===== src/rtl/abs_negate_pipe.sv =====
// abs_negate_pipe: pipelined conditional-negate / absolute-value unit.
// Modes: 0 pass, 1 absolute, 2 negate, 3 sign-magnitude to two's complement.
// STAGES register stages with valid/ready handshake and per-stage stall;
// bubbles collapse. Overflow (most-negative input in mode 1/2) is flagged
// and counted on delivery in a saturating counter.
// Optional feature macro: ABS_SAT_EN -- overflow beats saturate to the most
// positive value with cout forced to 0 instead of wrapping.
module abs_negate_pipe #(
  parameter int WIDTH  = 16,
  parameter int STAGES = 2,
  parameter int CNT_W  = 16
) (
  input  logic             clk,
  input  logic             rst,
  input  logic             in_valid,
  output logic             in_ready,
  input  logic [WIDTH-1:0] in_data,
  input  logic [1:0]       in_mode,
  output logic             out_valid,
  input  logic             out_ready,
  output logic [WIDTH-1:0] out_data,
  output logic             out_sign,
  output logic             out_cout,
  output logic             out_ovf,
  input  logic             cnt_clr,
  output logic [CNT_W-1:0] ovf_count
);

  logic [WIDTH-1:0] s0_d;
  logic [WIDTH-1:0] s0_res;
  logic [WIDTH:0]   s0_sum;
  logic             s0_x;
  logic             s0_cout;
  logic             s0_ovf;

  logic [STAGES-1:0] st_v;
  logic [STAGES-1:0] st_s;
  logic [STAGES-1:0] st_c;
  logic [STAGES-1:0] st_o;
  logic [WIDTH-1:0]  st_d [STAGES];
  logic [STAGES-1:0] ld;
  logic [CNT_W-1:0]  cnt;

  // Stage 0 arithmetic: conditional one's complement plus carry-in X.
  always_comb begin
    s0_d = in_data;
    s0_x = 1'b0;
    case (in_mode)
      2'd0: s0_x = 1'b0;
      2'd1: s0_x = in_data[WIDTH-1];
      2'd2: s0_x = 1'b1;
      default: begin
        s0_d = {1'b0, in_data[WIDTH-2:0]};
        s0_x = in_data[WIDTH-1];
      end
    endcase
    s0_sum  = {1'b0, s0_d ^ {WIDTH{s0_x}}} + {{WIDTH{1'b0}}, s0_x};
    s0_res  = s0_sum[WIDTH-1:0];
    s0_cout = s0_sum[WIDTH];
    s0_ovf  = ((in_mode == 2'd1) || (in_mode == 2'd2)) &&
              (in_data == {1'b1, {(WIDTH-1){1'b0}}});
    if (s0_ovf) begin
`ifdef ABS_SAT_EN
      s0_res  = {1'b0, {(WIDTH-1){1'b1}}};
      s0_cout = 1'b0;
`else
      s0_res  = in_data;
`endif
    end
  end

  // Load enables: a stage advances when empty or when its successor advances.
  always_comb begin
    ld = '0;
    ld[STAGES-1] = ~st_v[STAGES-1] | out_ready;
    for (int i = STAGES - 2; i >= 0; i--) begin
      ld[i] = ~st_v[i] | ld[i+1];
    end
  end

  for (genvar g = 0; g < STAGES; g++) begin : g_stage
    logic             up_v, up_s, up_c, up_o;
    logic [WIDTH-1:0] up_d;
    logic             r_v, r_s, r_c, r_o;
    logic [WIDTH-1:0] r_d;

    if (g == 0) begin : g_head
      assign up_v = in_valid;
      assign up_d = s0_res;
      assign up_s = in_data[WIDTH-1];
      assign up_c = s0_cout;
      assign up_o = s0_ovf;
    end else begin : g_body
      assign up_v = st_v[g-1];
      assign up_d = st_d[g-1];
      assign up_s = st_s[g-1];
      assign up_c = st_c[g-1];
      assign up_o = st_o[g-1];
    end

    // Stage register: payload only captured with a valid beat so idle stages hold.
    always_ff @(posedge clk or posedge rst) begin
      if (rst) begin
        r_v <= 1'b0;
        r_d <= '0;
        r_s <= 1'b0;
        r_c <= 1'b0;
        r_o <= 1'b0;
      end else if (ld[g]) begin
        r_v <= up_v;
        if (up_v) begin
          r_d <= up_d;
          r_s <= up_s;
          r_c <= up_c;
          r_o <= up_o;
        end
      end
    end

    assign st_v[g] = r_v;
    assign st_d[g] = r_d;
    assign st_s[g] = r_s;
    assign st_c[g] = r_c;
    assign st_o[g] = r_o;
  end

  // Saturating overflow counter; clear wins over a coincident increment.
  always_ff @(posedge clk or posedge rst) begin
    if (rst) begin
      cnt <= '0;
    end else if (cnt_clr) begin
      cnt <= '0;
    end else if (out_valid && out_ready && out_ovf && (cnt != {CNT_W{1'b1}})) begin
      cnt <= cnt + CNT_W'(1);
    end
  end

  assign in_ready  = ld[0];
  assign out_valid = st_v[STAGES-1];
  assign out_data  = st_d[STAGES-1];
  assign out_sign  = st_s[STAGES-1];
  assign out_cout  = st_c[STAGES-1];
  assign out_ovf   = st_o[STAGES-1];
  assign ovf_count = cnt;

endmodule


===== config.mk =====
export PLATFORM = ihp-sg13g2
export DESIGN_NAME = abs_negate_pipe
export DESIGN_NICKNAME = d
export VERILOG_FILES = /design/src/rtl/abs_negate_pipe.sv
export SDC_FILE = /design/constraint.sdc
export NUM_CORES = 1
export LEC_CHECK = 0
export ABC_AREA = 1
export BUFFER_PORTS_ARGS = -buffer_cell sg13g2_buf_4
export CAP_MARGIN = 20
export CORE_MARGIN = 35
export CORE_UTILIZATION = 46
export DETAILED_ROUTE_END_ITERATION = 7
export PLACE_DENSITY = 0.78
export SYNTH_ARGS = -nofsm -noshare
export SYNTH_HDL_FRONTEND = slang
export SYNTH_SLANG_ARGS = --single-unit

===== constraint.sdc =====
create_clock -name clk -period 3.5 [get_ports clk]
set_input_delay 0.175 -clock clk [delete_from_list [all_inputs] [get_ports clk]]
set_output_delay 0.175 -clock clk [all_outputs]
set_load 0.05 [all_outputs]

# Word-level counts from Yosys, hierarchy flattened
# Index checks and enable logic that the tools add are counted.
[totals]
register_bits = 56
inputBits = 23
out_inout_bits = 37
[op_classes]
n_addsub = 2
eq_ne = 4
muxes = 5
bitwise_logic = 5
reduce_logical = 10
[ops]
columns = ["operator", "n"]
rows = [
  ["$mux W16", 4],
  ["$add A16 B1 Y17", 1],
  ["$add A16 B1 Y16 const B", 1],
  ["$eq A16 B16 Y1 const B", 1],
  ["$ne A16 B16 Y1 const B", 1],
  ["$xor A16 B16 Y16", 1],
  ["$logic_and A1 B1 Y1", 4],
  ["$reduce_and A2 Y1", 2],
  ["$reduce_or A3 Y1", 1],
  ["$eq A2 B1 Y1 const B", 1],
  ["$eq A2 B2 Y1 const B", 1],
  ["$logic_not A2 Y1", 1],
  ["$not A1 Y1", 2],
  ["$or A1 B1 Y1", 2],
  ["$pmux W1 S2", 1],
  ["$reduce_bool A2 Y1", 1],
  ["$logic_or A1 B1 Y1", 1],
]

# Logic depth before layout (Yosys ltp)
# Gate-level depths: netlist of run 1.
[depth]
depth_word = 6
ltp_mapped = 12
ltp_nobuf = 12

# Worst setup path before layout of run 1
# No wires, ideal clock.
[synth_timing]
path_type = "register to register"
startpoint = "reg cnt[0], in the netlist ovf_count[0]"
endpoint = "reg cnt[10], in the netlist ovf_count[10]"
arrival_ns = 1.668
t_required_ns = 3.380
slack_ns = 1.712
path_stages_with_launch = 13
n_path_buf = 1
synth_period_minus_slack_ns = 1.788
cell_sequence = "dfrbpq_1 > nand2_2 > nor3_2 > nand4_1 > nor3_2 > nand4_1 > nor3_2 > nand3_1 > nand2_2 > nand2_2 > buf_4 > nand2_1 > nand2_1"
[synth_between]
elab_chain_cells = 3
[synth_rtl]
columns = ["element", "line_no", "rtl"]
rows = [
  ["start: declaration", "42", "logic [CNT_W-1:0] cnt;"],
  ["start signal: assignment", "134", "cnt <= cnt + CNT_W'(1);"],
  ["$add A16 B1 Y16 or $ne A16 B16 Y1 (tied branches)", "134, 133", ""],
  ["$mux W16 or $logic_and A1 B1 Y1 (tied branches)", "133", "end else if (out_valid && out_ready && out_ovf && (cnt != {CNT_W{1'b1}})) begin"],
  ["$mux W16 or $reduce_bool A2 Y1 (tied branches)", "n/a", ""],
]
# Several ways; a longest one is shown, not always the timed one. The select of a mux whose other input is x is not followed.
# A chain may end at the register's enable or synchronous reset.

# Worst setup path in the final report of run 1
[layout_timing]
startpoint = "reg cnt[0], in the netlist ovf_count[0]"
endpoint = "reg cnt[5], in the netlist ovf_count[5]"
# Same word-level chain as after synthesis.

==> run_results.csv, run 1 <==
group,metric,value,unit
place,place_congestion,0.530,
place,dp_slack,1.44,ns
drt,first_pass_iters,4,
power,pwr-share-comb,19.4,%
clocking,clk_root_buffer_cell,"buf_4",
timing,rsz0062_at_grt,"no",
clocking,hold_buffers,0,
worst_setup_path,cp_common_cell,"nor3_2",
power,p_sw_share,22.1,%
yosys,syn_area,0.00510,mm^2
grt,antenna_found_initial,0,
cells_and_area,drive_above_1_share,19.0,%
timing,layout_setup_ws,1.39,ns
clocking,cts_sinks,56,
drt,drtIter0Drc,116,
yosys,synth-warning-count,1,
grt,grt_usage,4.38,%
timing,min_period_over_period,60.3,%
worst_setup_path,cp_top_family,"simple AND/OR/NAND/NOR gates",
clocking,htree_levels,3,
run,cap_violations,0,
cells_and_area,layout.nets,419,
worst_setup_path,slowest_stage,"dfrbpq_1",
cells_and_area,diodes,0,
timing,fin_setup_tns,0,ns
yosys,netlist-cell-type-count,22,
die,die_area,0.0307,mm^2
yosys,synth_fp_nets,337,
drt,ant_nets,0,
place,dp.cells,385,
timing,final_hold_viol_count,0,
power,p_int,0.00118,W
worst_setup_path,slowest_delay,0.26,ns
min_path,hold_class,"in -> reg",
drt,drc_errors,0,
power,power,0.00151,W
drt,routed_wl,10.0,mm
drt,vias,2239,
place,portBuffers,59,
worst_setup_path,crit_path_end_kind,"flop",
die,rows,27,
drt,wire_per_inst,25.4,um
timing,skew,0.00755,ns
worst_setup_path,rr_worst_depth,12,
clocking,cts_tree,"done",
worst_setup_path,cp.depth,12,
worst_setup_path,cp_num_buf_inv,2,
timing,maxSlewHeadroom,87.3,%
timing,fmax,474,MHz
worst_setup_path,crit_chain,"nand2_2, nor3_2, nand4_1, nor3_2, nand4_1, nor3_2, nand3_1, nand2_2, buf_1, buf_1, nand3_1, nand2_1",
worst_setup_path,required,3.61,ns
worst_setup_path,crit_arrival,2.22,ns
die,boundaryPins,60,
power,switchingPower,0.000334,W
die,initial_core_util,47.5,%
clocking,clkLatencyLatePin,0.23,ns
status,outcome,"finished clean",
yosys,syn-instance-count,314,
grt,grt-ovfl-total,0,
power,power.density,246,mW/mm^2
min_path,holdPathStages,2,
worst_setup_path,cp-start-kind,"flop",
clocking,cts_setup_buffers,0,
timing,drv_slew,0,
die,die_h,175,um
power,clock_power_share,14.7,%
yosys,yosysSeqAreaShare,53.8,%
grt,grt_first_pass_wirelength,15.1,mm
power,p_leak,322,nW
die,coreArea,0.0107,mm^2
timing,fin_crit,2.11,ns
clocking,clk_pin_slew_worst_paths,0.05,ns
grt,grt_pass1_vias,2277,
die,taps,0,
cells_and_area,finalNonFillerCells,394,
power,seq_power_share,65.9,%
timing,setup_violations,0,
yosys,syn_avg_cell_area,16.2,um^2
die,die_w,175,um
drt,vias_per_cell,5.68,
grt,grt_max_degree,9,
clocking,ctsLongestPathBuffers,2,
timing,tightest_slew,0.320,ns
worst_setup_path,path_max_fanout,8,
yosys,ys_ff_latch,56,
place,dp_hpwl,8.33,mm
worst_setup_path,crit_type,"reg -> reg",
power,ir_drop,2140,uV
clocking,cts_buffers,9,
clocking,post_cts_resized,0,
cells_and_area,areaGrowthSynthToFinish,20.9,%
timing,fanout_violations,0,
[registers in the layout (all words and copies together) (netlist names)]
| name | cells |
|---|---|
| g_stage.r_d | 16 |
| out_data | 16 |
| ovf_count | 16 |
| g_stage.r_c | 1 |
| g_stage.r_o | 1 |
| g_stage.r_s | 1 |
| g_stage.r_v | 1 |
| out_cout | 1 |
| out_ovf | 1 |
| out_sign | 1 |
| out_valid | 1 |
[layer usage]
metal	vias up	GRT usage, %	part of all wire (%)	wire length (um)
Metal1	1229	-	-	-
Metal2	980	9.61	48	4790
Metal3	28	8.03	51	5090
Metal4	2	0	1.1	112
Metal5	-	0	0.060	6
[cell families (layout without fill, tap and decap cells)]
group,Yosys count,count (layout),share of synthesized area (%)
flip-flops,56,56,53.8
buffers and inverters,48,128,5.66
AO/OA/AOI/OAI,28,28,4.98
AND/OR/NAND/NOR,144,144,23.5
multiplexers,17,17,6.05
XOR/XNOR,21,21,5.98
[power groups by stage]
stage / registers [W] / logic [W] / clock network [W]
3_3_place_gp: 0.00101 / 0.000296 / 0
3_5_place_dp: 0.00101 / 0.000300 / 0
4_1_cts: 0.000999 / 0.000300 / 0.000232
5_1_grt: 0.00100 / 0.000317 / 0.000251
6_report: 0.000998 / 0.000293 / 0.000223
2_1_floorplan: 0.00109 / 0.0000950 / 0
[layout make-up]
cell class | count | area (um^2)
inverter | 38 | 207
timing repair buffer | 81 | 1020
clock buffer | 9 | 131
sequential | 56 | 2740
multi-input combinational | 210 | 2070
fill | 587 | 4570
[metrics by stage]
| stage | area [um^2] | util (%) | hold slack [ns] |
|---|---|---|---|
| after global routing | 6160 | 57.4 | 0.0914 |
| after CTS | 6160 | 57.4 | 0.0971 |
| final | 6160 | 57.4 | 0.104 |
| after detailed placement | 6030 | 56.2 | 0.287 |
| after global placement | 6030 | 56.2 | 0.282 |
| after floorplan | 5100 | - | 0.267 |
[path summary, 6_finish.rpt]
kind / end / startpoint / slack [ns]
min in group asynchronous: g_stage[0].r_d[15] / rst / 0.26
setup / recovery: ovf_count[5] / ovf_count[0] / 1.39
max in group asynchronous: ovf_count[12] / rst / 2.47
hold reg to reg: out_valid / g_stage[0].r_v / 0.29
hold / removal: ovf_count[15] / cnt_clr / 0.10
setup reg to reg: ovf_count[5] / ovf_count[0] / 1.39
[synthesized netlist by cell type]
| cell | instances | area [um^2] |
|---|---|---|
| dfrbpq_1 | 56 | 2740 |
| and3_1 | 1 | 12.7 |
| o21ai_1 | 12 | 109 |
| xor2_1 | 7 | 102 |
| buf_1 | 8 | 58.1 |
| inv_1 | 38 | 207 |
| nand3_1 | 21 | 191 |
| mux2_1 | 17 | 308 |
| nor4_1 | 3 | 32.7 |
| a21oi_1 | 16 | 145 |
| nor2b_1 | 1 | 9.07 |
| xnor2_1 | 14 | 203 |
| nor3_2 | 3 | 49.0 |
| nor2_1 | 37 | 269 |
| buf_4 | 1 | 14.5 |
| nand2_1 | 50 | 363 |
| nand2b_1 | 3 | 27.2 |
| nand4_1 | 7 | 76.2 |
| nor3_1 | 14 | 127 |
| nor2_2 | 1 | 10.9 |
| nand2_2 | 3 | 32.7 |
| buf_2 | 1 | 9.07 |
[cell usage in the layout, fill, tap and decap left out]
cell type	n
nor4_1	3
buf_1	22
buf_4	68
a21oi_1	16
and3_1	1
nand4_1	7
xor2_1	7
nor2_1	37
nand3_1	21
dfrbpq_1	56
nor3_1	14
nand2b_1	3
nor2b_1	1
nand2_1	50
mux2_1	17
o21ai_1	12
nand2_2	3
nor3_2	3
nor2_2	1
inv_1	38
xnor2_1	14
(Power assumes the default switching activity.)
==> run 2, diff against run 1 <==
Clock period 3.5 ns to 2 ns, I/O delays scaled along.
==> run_results.csv, run 2 (synthesized netlist as in run 1, its figures left out) <==
group,metric,value,unit
timing,fin_setup_tns,0,ns
grt,grt_pass1_vias,2301,
cells_and_area,multi_input_area,0.00207,mm^2
worst_setup_path,rr_worst_depth,13,
clocking,htree_levels,3,
cells_and_area,seq_area,0.00274,mm^2
place,dp_slack,0.114,ns
worst_setup_path,cp-start-kind,"flop",
timing,drv_slew,0,
clocking,ctsLongestPathBuffers,2,
drt,wire_per_inst,24.6,um
power,p_sw_share,21.8,%
power,switchingPower,0.000575,W
worst_setup_path,crit_path_end_kind,"flop",
timing,setup_violations,0,
cells_and_area,layout_commonest_cell,"buf_4",
clocking,cts_sinks,56,
timing,fmax,540,MHz
cells_and_area,drive_above_1_share,19.5,%
die,rows,27,
worst_setup_path,crit_arrival,1.97,ns
place,dp_hpwl,8.24,mm
timing,min_period_over_period,92.5,%
die,taps,0,
drt,wl_metal4,87,um
timing,tightest_slew,0.257,ns
cells_and_area,layout.nets,424,
clocking,clk_root_buffer_cell,"buf_4",
drt,drc_errors,0,
power,p_leak,322,nW
grt,antenna_found_initial,0,
grt,grt_usage,4.30,%
power,power,0.00264,W
die,die_area,0.0307,mm^2
power,seq_power_share,66.0,%
grt,grt_first_pass_wirelength,14.9,mm
place,place_congestion,0.530,
grt,grt-ovfl-total,0,
power,pwr-share-comb,19.3,%
clocking,cts_buffers,9,
cells_and_area,diodes,0,
drt,first_pass_iters,4,
run,cap_violations,0,
cells_and_area,areaGrowthSynthToFinish,21.7,%
worst_setup_path,r2r_slack,0.15,ns
worst_setup_path,endpoint,"ovf_count[1]",
timing,layout_setup_ws,0.150,ns
drt,ant_nets,0,
power,power.density,426,mW/mm^2
worst_setup_path,r2r_start,"ovf_count[0]",
drt,routed_wl,9.83,mm
clocking,clk_pin_slew_worst_paths,0.05,ns
drt,wl_metal3,4.92,mm
die,coreArea,0.0107,mm^2
drt,vias_per_cell,5.70,
status,outcome,"finished clean",
min_path,hold_class,"in -> reg",
worst_setup_path,path_max_fanout,6,
worst_setup_path,crit_type,"reg -> reg",
die,boundaryPins,60,
power,p_int,0.00207,W
timing,fanout_violations,0,
timing,fin_crit,1.85,ns
timing,maxSlewHeadroom,89.8,%
timing,skew,0.00563,ns
clocking,hold_buffers,0,
worst_setup_path,required,2.12,ns
clocking,cts_tree,"done",
timing,final_hold_viol_count,0,
worst_setup_path,cp-startpoint,"ovf_count[0]",
power,ir_drop,4680,uV
die,die_h,175,um
die,initial_core_util,47.5,%
timing,whs,0.0401,ns
drt,drtIter0Drc,88,
place,portBuffers,59,
cells_and_area,final_cell_mix,"68 x buf_4, 56 x dfrbpq_1, 50 x nand2_1, 38 x inv_1, 37 x nor2_1",
cells_and_area,fin_util,57.8,%
clocking,clkLatencyLatePin,0.23,ns
die,die_w,175,um
power,clock_power_share,14.6,%
cells_and_area,fill_cells,565,
worst_setup_path,r2r_end,"ovf_count[1]",
drt,wl_metal2,4.83,mm
drt,vias,2275,
grt,grt_max_degree,9,
## run 2: cell count changes in the layout (fill, tap and decap cells not counted)
cell,delta
buf_2,+3
buf_1,+2
## run 2: power groups by stage
stage | Clock [W] | Combinational, W | Sequential [W]
detailed placement | 0 | 0.000521 | 0.00177
CTS | 0.000400 | 0.000523 | 0.00175
global route | 0.000439 | 0.000549 | 0.00176
finish | 0.000387 | 0.000510 | 0.00174
floorplan | 0 | 0.000166 | 0.00191
global placement | 0 | 0.000517 | 0.00176
## run 2: cell type report
class,instances,share of cell area (%)
Timing Repair Buffer,86,17.0
Inverter,38,3.33
Clock buffer,9,2.11
Multi-Input combinational cell,210,33.3
Sequential cell,56,44.2
## run 2: repair_timing
item	in CTS	in global routing
endpoints found under the setup margin	0	14
resized for setup	0	0
setup buffers	0	2
## run 2: critical path, cell delays in order, from the launching register on
cell and delay (ns):
dfrbpq_1 0.25, nand2_2 0.09, nor3_2 0.13, nand4_1 0.15, buf_2 0.12, nor3_2 0.13, nand4_1 0.19, nor3_2 0.13
nand3_1 0.13, nand2_2 0.08, nand2_2 0.08, buf_1 0.15, nand2_1 0.06, nand2_1 0.05
## run 2: worst min path at each step
stage | startpoint | to | slack [ns] | depth (start not counted)
floorplan | in_valid | g_stage[0].r_v | 0.21 | 2
global placement | cnt_clr | ovf_count[15] | 0.27 | 2
detailed placement | in_valid | g_stage[0].r_v | 0.28 | 3
CTS | in_valid | g_stage[0].r_v | 0.03 | 3
global route | in_valid | g_stage[0].r_v | 0.03 | 3
finish | in_valid | g_stage[0].r_v | 0.04 | 3
## run 2: metrics by stage
| step | instances | area (um^2) |
|---|---|---|
| global route | 399 | 6210 |
| finish | 399 | 6210 |
| global placement | 388 | 6060 |
| detailed placement | 388 | 6060 |
| CTS | 397 | 6190 |
| floorplan | 314 | 5100 |
## run 2: per-layer routing
| metal | part of all wire [%] | vias to the layer above | track usage, % |
|---|---|---|---|
| Metal5 | 0 | - | 0 |
| Metal4 | 0.88 | 0 | 0 |
| Metal3 | 50 | 24 | 7.82 |
| Metal2 | 49 | 1009 | 9.54 |
| Metal1 | - | 1242 | - |
==> run 3, diff against run 2 <==
Settings changed: CTS_CLUSTER_DIAMETER set to 60, PLACE_DENSITY 0.78 to 0.8.
Clock period 2 ns to 1.55 ns, I/O delays scaled along.
==> run_results.csv, run 3 (synthesized netlist as in run 1, its figures left out) <==
group,metric,value,unit
status,violations,"negative setup slack",
power,clock_power_share,16.3,%
grt,antenna_found_initial,0,
cells_and_area,seq_area,0.00275,mm^2
grt,grt_pass1_vias,2473,
worst_setup_path,path_max_fanout,8,
worst_setup_path,r2r_slack,-0.02,ns
power,pwr-share-comb,19.3,%
grt,grt_first_pass_wirelength,15.8,mm
cells_and_area,fill_cells,579,
timing,rsz0062_at_grt,"yes",
cells_and_area,stdcell_area,0.00644,mm^2
cells_and_area,areaGrowthSynthToFinish,26.4,%
cells_and_area,multi_input_area,0.00208,mm^2
timing,final_hold_viol_count,0,
worst_setup_path,r2r_start,"ovf_count[1]",
worst_setup_path,crit_type,"reg -> reg",
timing,fmax,637,MHz
timing,tightest_slew,0.217,ns
timing,min_period_over_period,101,%
power,power.density,541,mW/mm^2
clocking,clk_pin_slew_worst_paths,0.05,ns
min_path,hold-path-endpoint,"g_stage[0].r_v",
run,cap_violations,0,
timing,skew,0.00249,ns
power,ir_drop,3510,uV
die,die_w,175,um
drt,ant_nets,0,
drt,routed_wl,10.2,mm
cells_and_area,finalNonFillerCells,425,
power,p_leak,305,nW
clocking,clk_root_buffer_cell,"buf_4",
cells_and_area,final_cell_mix,"71 x buf_4, 52 x dfrbpq_1, 50 x nand2_1, 46 x buf_1, 38 x inv_1",
worst_setup_path,rr_worst_depth,11,
grt,grt-ovfl-total,0,
status,outcome,"finished, violations left",
cells_and_area,drive_above_1_share,20.2,%
drt,vias_per_cell,5.53,
timing,maxSlewHeadroom,91.3,%
die,die_area,0.0307,mm^2
power,switchingPower,0.000766,W
die,coreArea,0.0107,mm^2
die,rows,27,
worst_setup_path,crit_arrival,1.69,ns
timing,whs,0.0207,ns
grt,grt_max_degree,9,
power,power,0.00349,W
place,place_congestion,0.529,
die,die_h,175,um
power,p_int,0.00272,W
timing,setup_violations,12,
cells_and_area,layout.nets,443,
cells_and_area,diodes,0,
min_path,holdPathStages,3,
place,portBuffers,59,
clocking,ctsLongestPathBuffers,2,
drt,first_pass_iters,6,
clocking,cts_buffers,9,
grt,grt_usage,4.48,%
power,seq_power_share,64.4,%
timing,drv_slew,0,
drt,wire_per_inst,24.0,um
worst_setup_path,cp-start-kind,"flop",
timing,layout_setup_ws,-0.0203,ns
place,dp.cells,403,
min_path,hold_class,"in -> reg",
die,initial_core_util,47.5,%
power,p_sw_share,22.0,%
worst_setup_path,r2r_end,"ovf_count[7]",
timing,fin_crit,1.57,ns
place,dpl_cell_area,0.00618,mm^2
clocking,cts_sinks,56,
drt,drc_errors,0,
clocking,clkLatencyLatePin,0.23,ns
die,boundaryPins,60,
clocking,htree_levels,3,
drt,vias,2350,
place,dp_hpwl,8.48,mm
worst_setup_path,required,1.67,ns
clocking,cts_tree,"done",
min_path,min-delay-start,"in_valid",
timing,fanout_violations,0,
cells_and_area,layout_commonest_cell,"buf_4",
worst_setup_path,crit_path_end_kind,"flop",
drt,drtIter0Drc,84,
die,taps,0,
run 3: changes by cell type in the layout (fill, tap and decap cells not counted), sizes merged:
cell | previous run | this run
buf | 95 | 120
dlygate4sd3 | 0 | 1
run 3: worst max-delay path: stages, from the launching register on:
cell	delay, ns
dfrbpq_2	0.20
nand2_2	0.07
nor3_2	0.12
nand4_1	0.19
nor3_2	0.13
nand4_1	0.16
nor3_2	0.13
nand3_1	0.12
nand2_2	0.07
buf_4	0.12
nand3_1	0.08
nand2_1	0.05
run 3: cell type report:
cell class / instances / share of cell area [%]
multi-input combinational: 210 / 32.2
inverter: 38 / 3.21
sequential: 56 / 42.7
timing repair buffer: 105 / 19.0
clock buffer: 16 / 2.82
run 3: routing by layer:
metal | routed length (um) | vias to the layer above | track usage [%]
Metal1 | - | 1279 | -
Metal2 | 4980 | 1026 | 10.1
Metal3 | 5060 | 45 | 8.02
Metal4 | 154 | 0 | 0
Metal5 | 0 | - | 0
run 3: worst max-delay path by stage:
stage                       startpoint                 end  depth (start not counted)
after floorplan           ovf_count[1]       ovf_count[10]                         12
after global placement      in_mode[0]  g_stage[0].r_d[13]                         13
after detailed placement    in_mode[0]  g_stage[0].r_d[14]                         13
after CTS                 ovf_count[2]       ovf_count[14]                         11
after global routing      ovf_count[0]        ovf_count[7]                         12
final                     ovf_count[1]        ovf_count[7]                         11
run 3: stage by stage:
step / setup WS, ns / util, % / TNS (ns)
final: -0.0203 / 60.1 / -0.0762
after floorplan: -0.134 / - / -1.61
after global routing: -0.134 / 60.1 / -1.76
after global placement: 0.0892 / 57.6 / 0
after CTS: 0.0178 / 59.4 / 0
after detailed placement: 0.0130 / 57.6 / 0
run 3: power groups by stage:
stage / Sequential, W / Combinational [W] / Clock, W
CTS: 0.00225 / 0.000686 / 0.000593
global route: 0.00226 / 0.000723 / 0.000645
global placement: 0.00227 / 0.000673 / 0
finish: 0.00225 / 0.000671 / 0.000569
floorplan: 0.00246 / 0.000215 / 0
detailed placement: 0.00228 / 0.000682 / 0
run 3: repair_timing:
action,CTS,global route
hold buffers,1,0
setup buffers,0,5
gates resized for setup,0,5
hold endpoints to repair,1,0
endpoints found under the setup margin,0,15
